### src/rtl/mem_bus_arbiter.sv
// Arbitrates one single-port synchronous memory between a read-only fetch port and a
// read/write data port. Optional round-robin arbitration via `define MEM_ARB_RR_EN.
module mem_bus_arbiter #(
  parameter int ADDR_W  = 16,
  parameter int DATA_W  = 16,
  parameter int MEM_LAT = 1
) (
  input  logic              i_clk,
  input  logic              i_rst_n,
  input  logic              i_if_req,
  input  logic [ADDR_W-1:0] i_if_addr,
  output logic              o_if_ack,
  output logic [DATA_W-1:0] o_if_rdata,
  input  logic              i_d_req,
  input  logic              i_d_we,
  input  logic [ADDR_W-1:0] i_d_addr,
  input  logic [DATA_W-1:0] i_d_wdata,
  output logic              o_d_ack,
  output logic [DATA_W-1:0] o_d_rdata,
  output logic              o_mem_en,
  output logic              o_mem_we,
  output logic [ADDR_W-1:0] o_mem_addr,
  output logic [DATA_W-1:0] o_mem_wdata,
  input  logic [DATA_W-1:0] i_mem_rdata,
  output logic              o_busy,
  output logic              o_grant
);

  generate
    if (MEM_LAT < 1 || MEM_LAT > 8) begin : g_bad_lat
      $error("mem_bus_arbiter: MEM_LAT must be in 1..8");
    end
  endgenerate

  typedef enum logic [1:0] {S_IDLE, S_ISSUE, S_WAIT, S_ACK} state_t;

  state_t              state_q, state_d;
  logic [2:0]          cnt_q, cnt_d;
  logic                grant_q, grant_d;
  logic                wr_q, wr_d;
  logic [ADDR_W-1:0]   addr_q, addr_d;
  logic [DATA_W-1:0]   wdata_q, wdata_d;
  logic [DATA_W-1:0]   if_rdata_q, if_rdata_d;
  logic [DATA_W-1:0]   d_rdata_q, d_rdata_d;
  logic                pick_data;

`ifdef MEM_ARB_RR_EN
  logic                last_q, last_d;
  // On a tie the port that did not win last time gets the memory.
  assign pick_data = i_d_req && (!i_if_req || !last_q);
`else
  assign pick_data = i_d_req;
`endif

  always_ff @(posedge i_clk or negedge i_rst_n) begin
    if (!i_rst_n) begin
      state_q    <= S_IDLE;
      cnt_q      <= '0;
      grant_q    <= 1'b0;
      wr_q       <= 1'b0;
      addr_q     <= '0;
      wdata_q    <= '0;
      if_rdata_q <= '0;
      d_rdata_q  <= '0;
`ifdef MEM_ARB_RR_EN
      last_q     <= 1'b0;
`endif
    end else begin
      state_q    <= state_d;
      cnt_q      <= cnt_d;
      grant_q    <= grant_d;
      wr_q       <= wr_d;
      addr_q     <= addr_d;
      wdata_q    <= wdata_d;
      if_rdata_q <= if_rdata_d;
      d_rdata_q  <= d_rdata_d;
`ifdef MEM_ARB_RR_EN
      last_q     <= last_d;
`endif
    end
  end

  always_comb begin
    state_d    = state_q;
    cnt_d      = cnt_q;
    grant_d    = grant_q;
    wr_d       = wr_q;
    addr_d     = addr_q;
    wdata_d    = wdata_q;
    if_rdata_d = if_rdata_q;
    d_rdata_d  = d_rdata_q;
`ifdef MEM_ARB_RR_EN
    last_d     = last_q;
`endif
    case (state_q)
      S_IDLE: begin
        wr_d = 1'b0;
        if (i_if_req || i_d_req) begin
          grant_d = pick_data;
          addr_d  = pick_data ? i_d_addr : i_if_addr;
          wr_d    = pick_data && i_d_we;
          if (pick_data && i_d_we) begin
            wdata_d = i_d_wdata;
          end
          state_d = S_ISSUE;
        end
      end
      S_ISSUE: begin
        cnt_d   = 3'(MEM_LAT - 1);
`ifdef MEM_ARB_RR_EN
        last_d  = grant_q;
`endif
        state_d = S_WAIT;
      end
      S_WAIT: begin
        // Count 0 marks the cycle in which the memory presents read data.
        if (cnt_q == 3'd0) begin
          if (!wr_q) begin
            if (grant_q) d_rdata_d  = i_mem_rdata;
            else         if_rdata_d = i_mem_rdata;
          end
          state_d = S_ACK;
        end else begin
          cnt_d = cnt_q - 3'd1;
        end
      end
      S_ACK: begin
        state_d = S_IDLE;
      end
      default: begin
        state_d = S_IDLE;
      end
    endcase
  end

  assign o_mem_en    = (state_q == S_ISSUE);
  assign o_mem_we    = o_mem_en && wr_q;
  assign o_mem_addr  = addr_q;
  assign o_mem_wdata = wdata_q;
  assign o_if_ack    = (state_q == S_ACK) && !grant_q;
  assign o_d_ack     = (state_q == S_ACK) && grant_q;
  assign o_if_rdata  = if_rdata_q;
  assign o_d_rdata   = d_rdata_q;
  assign o_busy      = (state_q != S_IDLE);
  assign o_grant     = grant_q;

endmodule
### config.mk
export PLATFORM = ihp-sg13g2
export DESIGN_NAME = mem_bus_arbiter
export DESIGN_NICKNAME = d
export VERILOG_FILES = /design/src/rtl/mem_bus_arbiter.sv
export SDC_FILE = /design/constraint.sdc
export NUM_CORES = 1
export LEC_CHECK = 0
export BUFFER_PORTS_ARGS = -buffer_cell sg13g2_buf_2
export CORE_ASPECT_RATIO = 0.7
export CORE_MARGIN = 24
export CORE_UTILIZATION = 49
export DETAILED_ROUTE_END_ITERATION = 6
export PLACE_DENSITY = 0.86
export SETUP_SLACK_MARGIN = 0.1
export SYNTH_ARGS = -nofsm -noshare
export SYNTH_HDL_FRONTEND = slang
export SYNTH_SLANG_ARGS = --single-unit
export TNS_END_PERCENT = 5
### constraint.sdc
create_clock -name i_clk -period 1.4 [get_ports i_clk]
set_input_delay 0.14 -clock i_clk [delete_from_list [all_inputs] [get_ports i_clk]]
set_output_delay 0.14 -clock i_clk [all_outputs]
set_load 0.01 [all_outputs]
==> results of run 1 <==
[synthesized netlist by cell type (all sizes together)]
master	number
nor2b	3
a21o	2
inv	3
and2	2
nor2	4
xor2	1
a22oi	1
nor3	1
nand2	2
dfrbpq	71
nand4	2
o21ai	6
buf	12
mux2	81
nand3	1
and3	1
a21oi	1
[per-stage QoR]
stage          cell area [µm²]  hold slack, ns
2_1_floorplan             5500           0.237
3_3_place_gp              6750           0.307
3_5_place_dp              6750           0.309
4_1_cts                   7350        0.000506
5_1_grt                   7700         0.00932
6_report                  7700          0.0321
[sequential cells by signal (all words and copies together), names as in the netlist]
register     cells
o_d_rdata       16
cnt_q            3
wr_q             1
o_if_rdata      16
o_mem_addr      16
o_mem_wdata     16
o_grant          1
state_q          2
[area by class of cell]
class | count | area [µm²]
clock inverter | 9 | 49.0
timing repair buffer | 196 | 2000
fill | 421 | 2800
sequential | 71 | 3480
clock buffer | 17 | 392
multi-input combinational | 108 | 1760
inverter | 3 | 16.3
[critical path: cells and delay by family (launching register included)]
kind,cells,cell delay (ns)
muxes,1,0.16
and+or+nand+nor,2,0.51
buffers and inverters,1,0.23
DFF,1,0.21
[cells in the final DEF (no fill, tap or decap), types with 4 or more instances in the layout]
cell	instances
dlygate4sd3_1	31
dfrbpq_1	71
buf_8	18
mux2_2	12
nor2_1	4
buf_1	19
inv_1	12
mux2_1	69
o21ai_1	6
buf_2	143
[cell families (layout without fill, tap and decap cells)]
family | Yosys count | after routing | synth area share
buffers and inverters | 15 | 225 | 0.0485
xor gates and xnor gates | 1 | 1 | 0.00264
AOI/OAI and AO/OA | 10 | 10 | 0.0181
muxes | 81 | 81 | 0.271
and+or+nand+nor | 16 | 16 | 0.0271
DFF | 71 | 71 | 0.632
[timing repair]
action,CTS,global route
setup endpoints to repair,0,1
hold endpoints to repair,10,24
resized for setup,0,1
hold buffers,10,21
setup buffers,0,0
[report_power, final]
part / switching, W / internal, W
combinational: 0.00101 / 0.00146
clock: 0.000542 / 0.000878
sequential: 0.000360 / 0.00410
[worst paths after layout]
path / end / cells after the start
setup / recovery: o_d_rdata[14] / 4
hold / removal: o_mem_wdata[15] / 2
setup reg to reg: o_d_rdata[14] / 4
hold reg to reg: o_d_rdata[5] / 1
max in group asynchronous: o_mem_addr[5] / 3
min in group asynchronous: o_d_rdata[10] / 1
[metal layers]
| metal | wire [µm] | part of all wire | vias to the layer above |
|---|---|---|---|
| Metal1 | - | - | 1160 |
| Metal3 | 6160 | 0.47 | 9 |
| Metal2 | 6750 | 0.52 | 1004 |
| Metal4 | 71 | 0.0055 | 0 |
| Metal5 | 0 | 0 | - |
==> flow_summary_export.csv, run 1 <==
group,metric,value,unit
timing,final.setup.worst_slack,0.177,ns
placement,io_buffers,138,
setup_path,path_cells,"nor3_2 -> nand4_1 -> buf_2 -> mux2_1",
global_route,grt_use_metal4,0,
setup_path,path_class,"register to register",
timing,fin_tns_setup,0,ns
synth,synthCells,194,
route,drtAntennaViolNets,0,
timing,hold_viol_final,0,
die,placementRows,22,
timing,slew_violations,0,
setup_path,crit_path_start_kind,"register",
global_route,grt_max_degree,17,
synth,synth_cell_types,22,
timing,tightest_slew,0.327,ns
global_route,use_metal2,0.161,
power,power_leakage,250,nW
route,first_pass_iters,4,
global_route,antenna_found_initial,0,
setup_path,reg2reg_slack,0.18,ns
timing,grt_setup_unrepaired,"no",
synth,synth_area_leaders,"dfrbpq_1, mux2_1, mux2_2",
clocking,cts_tree,"built",
timing,relSlewSlack,0.869,
die,taps,0,
timing,drv_fanout,1,
clocking,clockBufferDepth,2,
global_route,grt_pass1_wl,17.9,mm
synth,synth_seq_cells,71,
global_route,grt_pass1_vias,2380,
synth,yosysTopAreaCell,"dfrbpq_1",
clocking,clk_pin_slew,0.03,ns
flow_run,drv_cap,0,
die,design.core.area,10500,µm²
die,io_pins,139,
timing,min_period,1.22,ns
power,p_total,0.00836,W
clocking,cts.sinks,71,
route,drtIter0Drc,148,
die,dieArea,23900,µm²
die,die_w,175,µm
run_status,status,"complete, but fails checks",
final_layout,num-nets-final,466,
route,route.detailed.drc,0,
timing,fin_skew,0.00330,ns
min_path,min_from,"i_d_wdata[15]",
setup_path,cpMaxStageDelayCell,"nand4_1",
global_route,overflow,0,
setup_path,end_kind,"register",
synth,synth-seq-area-share,0.632,
global_route,grt-busiest-layer,"Metal2",
final_layout,fin_cells,404,
power,vdd_drop_max,12.4,mV
placement,place_ws,0.185,ns
setup_path,worstPathRequired,1.61,ns
synth,yosysTopAreaCellShare,0.632,
setup_path,path_max_fanout,7,
placement,placed_cells,347,
setup_path,critPathArrivalTime,1.43,ns
timing,setup_viol,0,
setup_path,startpoint,"cnt_q[0]",
min_path,hold_class,"primary input to register",
synth,synth_area,5500,µm²
synth,yosys_warnings,1,
placement,gp_congestion,0.613,
final_layout,drive_above_1_share,0.438,
setup_path,slowest_delay,0.34,ns
timing,timing.final.crit_share,0.874,
global_route,grtUsagemetal3,0.126,
clocking,h-tree-depth,4,
final_layout,antenna_cells,0,
clocking,cts_made_buffers,17,
route,wl_per_cell,32.1,µm
route,totalWireLength,13.0,mm
global_route,grt_usage,0.0705,
run_status,violations,"max-fanout violations",
route,vias,2173,
final_layout,final_core_util,0.733,
setup_path,reg2reg_from,"cnt_q[0]",
final_layout,area_delta_synth_final,40.0,%
die,die_h,137,µm
clocking,clk_latency,0.33,ns
clocking,root_buffer,"buf_4",
synth,synth_area_per_cell,28.3,µm²
timing,timing.fmax,818,MHz
placement,dp_hpwl,10.1,mm
route,vias_per_cell,5.38,
die,initial_core_util,0.524,
synth,syn_nets,263,
power,powerDensity,1090,nW/µm²
Power figures use the tool's default switching activity.
==> run 2: changes to the inputs <==
GPL_TIMING_DRIVEN = 0   (was unset)
HOLD_SLACK_MARGIN = 0.08   (was unset)
==> flow_summary_export.csv, run 2 (synthesis results as in run 1) <==
group,metric,value,unit
die,initial_core_util,0.524,
route,vias_per_cell,5.45,
setup_path,startpoint,"state_q[0]",
timing,final.setup.worst_slack,0.129,ns
final_layout,final_cell_mix,"buf_2, dfrbpq_1, mux2_1",
setup_path,path_class,"register to register",
global_route,grt_max_degree,17,
setup_path,path_max_fanout,8,
final_layout,area_delta_synth_final,48.8,%
timing,drv_fanout,1,
route,totalWireLength,14.0,mm
timing,whs,0.0934,ns
clocking,cts.sinks,71,
die,taps,0,
placement,gp_congestion,0.603,
power,p_switching,0.00198,W
route,drtIter0Drc,94,
min_path,min_from,"i_d_addr[6]",
power,vdd_drop_max,15.0,mV
timing,relSlewSlack,0.905,
flow_run,drv_cap,0,
placement,dp_hpwl,10.2,mm
die,die_h,137,µm
global_route,grt_usage,0.0786,
final_layout,antenna_cells,0,
setup_path,end_kind,"register",
setup_path,crit_path_start_kind,"register",
global_route,grt_pass1_vias,2591,
power,p_sw_frac,0.230,
power,seqPwrFrac,0.515,
setup_path,reg2reg_slack,0.13,ns
final_layout,fin_cells,430,
timing,hold_viol_final,0,
timing,tightest_slew,0.239,ns
clocking,cts_made_buffers,17,
timing,timing.final.crit_share,0.908,
route,route.detailed.drc,0,
power,p_clk_frac,0.167,
timing,timing.fmax,787,MHz
clocking,clk_latency,0.33,ns
power,power_leakage,232,nW
clocking,clockBufferDepth,2,
timing,min_period,1.27,ns
global_route,overflow,0,
power,p_int,0.00663,W
timing,setup_viol,0,
route,drtAntennaViolNets,0,
final_layout,drive_above_1_share,0.435,
clocking,h-tree-depth,4,
power,powerDensity,1050,nW/µm²
die,dieArea,23900,µm²
global_route,antenna_found_initial,0,
clocking,root_buffer,"buf_4",
placement,io_buffers,137,
setup_path,reg2reg_from,"state_q[0]",
timing,grt_setup_unrepaired,"yes",
die,die_w,175,µm
final_layout,layout_commonest_cell,"buf_2",
run_status,status,"complete, but fails checks",
power,pwr-share-comb,0.318,
die,placementRows,22,
timing,slew_violations,0,
run_status,violations,"max-fanout violations",
placement,placed_cells,351,
route,first_pass_iters,4,
route,vias,2345,
die,design.core.area,10500,µm²
setup_path,critPathArrivalTime,1.48,ns
clocking,clk_pin_slew,0.03,ns
timing,fin_skew,0.00468,ns
placement,place_ws,-0.124,ns
setup_path,worstPathRequired,1.61,ns
route,wl_per_cell,32.4,µm
die,io_pins,139,
clocking,cts_tree,"built",
min_path,hold_class,"primary input to register",
final_layout,num-nets-final,492,
global_route,grt_pass1_wl,20.1,mm
==> run 2: changes by cell type in the layout (fill, tap and decap cells not counted), sizes merged <==
cell         change
dlygate4sd3     +17
buf              +9
==> run 2: per-layer routing <==
metal | wire, µm | GRT usage | up-vias
Metal5 | 0 | 0 | -
Metal4 | 186 | 0 | 0
Metal1 | - | - | 1211
Metal2 | 7210 | 0.186 | 1094
Metal3 | 6560 | 0.135 | 40
==> run 2: cell type report <==
cell class	instances	area, µm²
Clock inverter	9	49.0
Multi-Input combinational cell	108	1760
Fill cell	373	2310
Sequential cell	71	3480
Timing Repair Buffer	210	2240
Clock buffer	17	392
Buffer	12	250
Inverter	3	16.3
==> run 2: final timing paths <==
check                                  end  depth (start not counted)
setup reg to reg           o_mem_wdata[10]                          8
setup / recovery           o_mem_wdata[10]                          8
hold / removal               o_mem_addr[6]                          3
max in group asynchronous   o_mem_wdata[8]                          5
min in group asynchronous       state_q[1]                          2
hold reg to reg              o_mem_addr[3]                          1
==> run 2: power by group through the flow <==
stage | clock network (W) | logic (W) | registers [W]
floorplan | 0 | 0.00127 | 0.00458
global placement | 0 | 0.00251 | 0.00442
detailed placement | 0 | 0.00260 | 0.00444
CTS | 0.00145 | 0.00269 | 0.00444
global route | 0.00153 | 0.00295 | 0.00452
finish | 0.00144 | 0.00274 | 0.00444
==> run 2: metrics by stage <==
step	util	setup TNS [ns]	area, µm²	power, W
final	0.780	0	8180	0.00861
after global routing	0.780	0	8180	0.00901
after CTS	0.759	0	7970	0.00858
after detailed placement	0.656	-2.09	6890	0.00705
after global placement	0.642	0	6740	0.00693
after floorplan	-	0	5500	0.00585
==> run 2: critical path: stages, from the launching register on <==
cell and delay [ns]:
dfrbpq_1 0.18, buf_8 0.08, buf_4 0.09, nor2_2 0.12, and3_1 0.17, buf_8 0.10
buf_8 0.07, buf_2 0.14, mux2_1 0.20
==> run 2: repair_timing <==
action	4_1_cts	5_1_grt
resized for setup	6	6
hold endpoints to repair	52	6
hold buffers	37	11
pin swaps	2	3
setup buffers	3	2
endpoints found under the setup margin	33	39
==> run 3: changes to the inputs <==
ABC_AREA = 1   (was unset)
CORE_UTILIZATION = 50   (was 49)
clock period = 1.29 ns   (was 1.4 ns; I/O delays follow)
==> flow_summary_export.csv, run 3 <==
group,metric,value,unit
timing,min_period,1.21,ns
placement,io_buffers,137,
power,power_leakage,242,nW
final_layout,fillers,415,
final_layout,multi_input_area,1890,µm²
power,powerDensity,1090,nW/µm²
flow_run,drv_cap,0,
synth,yosys_warnings,1,
setup_path,path_max_fanout,8,
placement,placed_cells,507,
die,io_pins,139,
placement,dp_hpwl,12.1,mm
min_path,min_from,"i_d_addr[9]",
timing,grt_setup_unrepaired,"yes",
timing,drv_fanout,1,
synth,synth_cell_types,19,
synth,yosysTopAreaCell,"dfrbpq_1",
timing,tightest_slew,0.265,ns
final_layout,num-nets-final,658,
final_layout,fin_cells,596,
global_route,grt_pass1_wl,26.0,mm
clocking,clk_pin_slew,0.03,ns
clocking,root_buffer,"buf_4",
final_layout,antenna_cells,0,
setup_path,rr_endpoint,"o_if_rdata[8]",
route,first_pass_iters,4,
timing,timing.fmax,827,MHz
synth,ys.flop_type,"dfrbpq_1",
timing,fin_skew,0.00376,ns
clocking,cts_made_buffers,17,
synth,synthCells,342,
timing,setup_viol,0,
route,wl_per_cell,29.4,µm
placement,placed_cell_area,7410,µm²
setup_path,reg2reg_from,"cnt_q[0]",
route,vias,3214,
global_route,grt_max_degree,17,
synth,synth_commonest_cells,"nand2_1, dfrbpq_1, nand3_1",
synth,yosysTopAreaCellShare,0.583,
setup_path,ff2ff_path_depth,7,
die,placementRows,23,
min_path,holdPathEnd,"o_mem_addr[9]",
route,drtIter0Drc,257,
min_path,hold_depth,4,
route,drtAntennaViolNets,0,
global_route,antenna_found_initial,0,
clocking,h-tree-depth,4,
clocking,cts.sinks,71,
setup_path,reg2reg_slack,0.14,ns
route,vias_per_cell,5.39,
synth,syn_nets,411,
clocking,clk_latency,0.33,ns
synth,synth_area_leaders,"dfrbpq_1, nand2_1, nand3_1",
min_path,hold_class,"primary input to register",
die,design.core.area,11300,µm²
die,initial_core_util,0.527,
setup_path,path_class,"register to primary output",
final_layout,drive_above_1_share,0.329,
setup_path,critPathArrivalTime,1.08,ns
clocking,clockBufferDepth,2,
run_status,status,"complete, but fails checks",
die,dieArea,24900,µm²
setup_path,end_kind,"primary output",
timing,relSlewSlack,0.894,
global_route,grt_pass1_vias,3522,
run_status,violations,"max-fanout violations",
synth,synth.most_common_cell,"nand2_1",
die,taps,0,
final_layout,area_delta_synth_final,50.4,%
final_layout,fin_area,8970,µm²
route,totalWireLength,17.5,mm
synth,synth_area_per_cell,17.4,µm²
placement,gp_congestion,0.576,
synth,synth-seq-area-share,0.583,
synth,synth_area,5960,µm²
power,p_total,0.00978,W
final_layout,final_cell_mix,"buf_2, nand2_1, dfrbpq_1",
route,route.detailed.drc,0,
clocking,cts_tree,"built",
die,die_w,179,µm
die,die_h,139,µm
timing,timing.final.crit_share,0.937,
timing,slew_violations,0,
global_route,grt_usage,0.0959,
synth,synth_seq_cells,71,
setup_path,worstPathRequired,1.16,ns
final_layout,regArea,3480,µm²
power,vdd_drop_max,17.5,mV
setup_path,crit_path_start_kind,"register",
global_route,overflow,0,
timing,hold_viol_final,0,
final_layout,layout_commonest_cell,"buf_2",
==> run 3: layout make-up <==
type / count / area share
Clock inverter: 9 / 0.00546
Buffer: 20 / 0.0419
Clock buffer: 17 / 0.0437
Multi-Input combinational cell: 210 / 0.210
Timing Repair Buffer: 228 / 0.283
Sequential cell: 71 / 0.388
Inverter: 41 / 0.0279
==> run 3: what timing repair did <==
item,CTS,global route
endpoints found under the setup margin,30,36
pin swaps,0,1
resized for setup,19,2
endpoints found under the hold margin,61,1
hold buffers,54,1
setup buffers,3,5
==> run 3: worst max-delay path, cell delays in order, from the launching register on <==
cell and delay, ns:
dfrbpq_2 0.19, buf_8 0.08, buf_16 0.07, buf_8 0.07, buf_2 0.11, nor3_1 0.11
buf_2 0.11
==> run 3: logic make-up (layout without fill, tap and decap cells) <==
logic type      after synthesis  in the layout  share of synthesized area
buf+inv                      61            315                      0.101
compound gates               37             37                     0.0563
simple gates                157            157                      0.210
mux                          16             16                     0.0487
flops                        71             71                      0.583
==> run 3: worst max-delay path by stage <==
| stage | from | endpoint | slack [ns] | cells past startpoint |
|---|---|---|---|---|
| floorplan | state_q[1] | o_mem_addr[10] | 0.45 | 6 |
| global placement | i_rst_n | o_d_rdata[3] | 0.06 | 1 |
| detailed placement | o_grant | o_if_rdata[8] | -0.18 | 10 |
| CTS | o_grant | o_if_ack | 0.07 | 6 |
| global route | o_grant | o_d_ack | 0.02 | 8 |
| finish | o_grant | o_if_ack | 0.08 | 6 |
==> run 3: power by group <==
| part | internal, W | switching (W) |
|---|---|---|
| Clock | 0.000954 | 0.000620 |
| Sequential | 0.00445 | 0.000407 |
| Combinational | 0.00173 | 0.00162 |
==> run 3: metrics by stage <==
| step | util | setup TNS, ns | setup WS (ns) | hold WS (ns) |
|---|---|---|---|---|
| floorplan | - | 0 | 0.451 | 0.226 |
| global placement | 0.637 | 0 | 0.0592 | 0.273 |
| finish | 0.793 | 0 | 0.0815 | 0.0940 |
| global route | 0.793 | 0 | 0.0180 | 0.0842 |
| CTS | 0.788 | 0 | 0.0660 | 0.0820 |
| detailed placement | 0.655 | -2.19 | -0.177 | 0.280 |
==> run 3: routing by layer <==
layer	track usage	routed length [µm]
Metal2	0.228	9010
Metal3	0.159	8020
Metal4	0.00360	504
Metal5	0	0
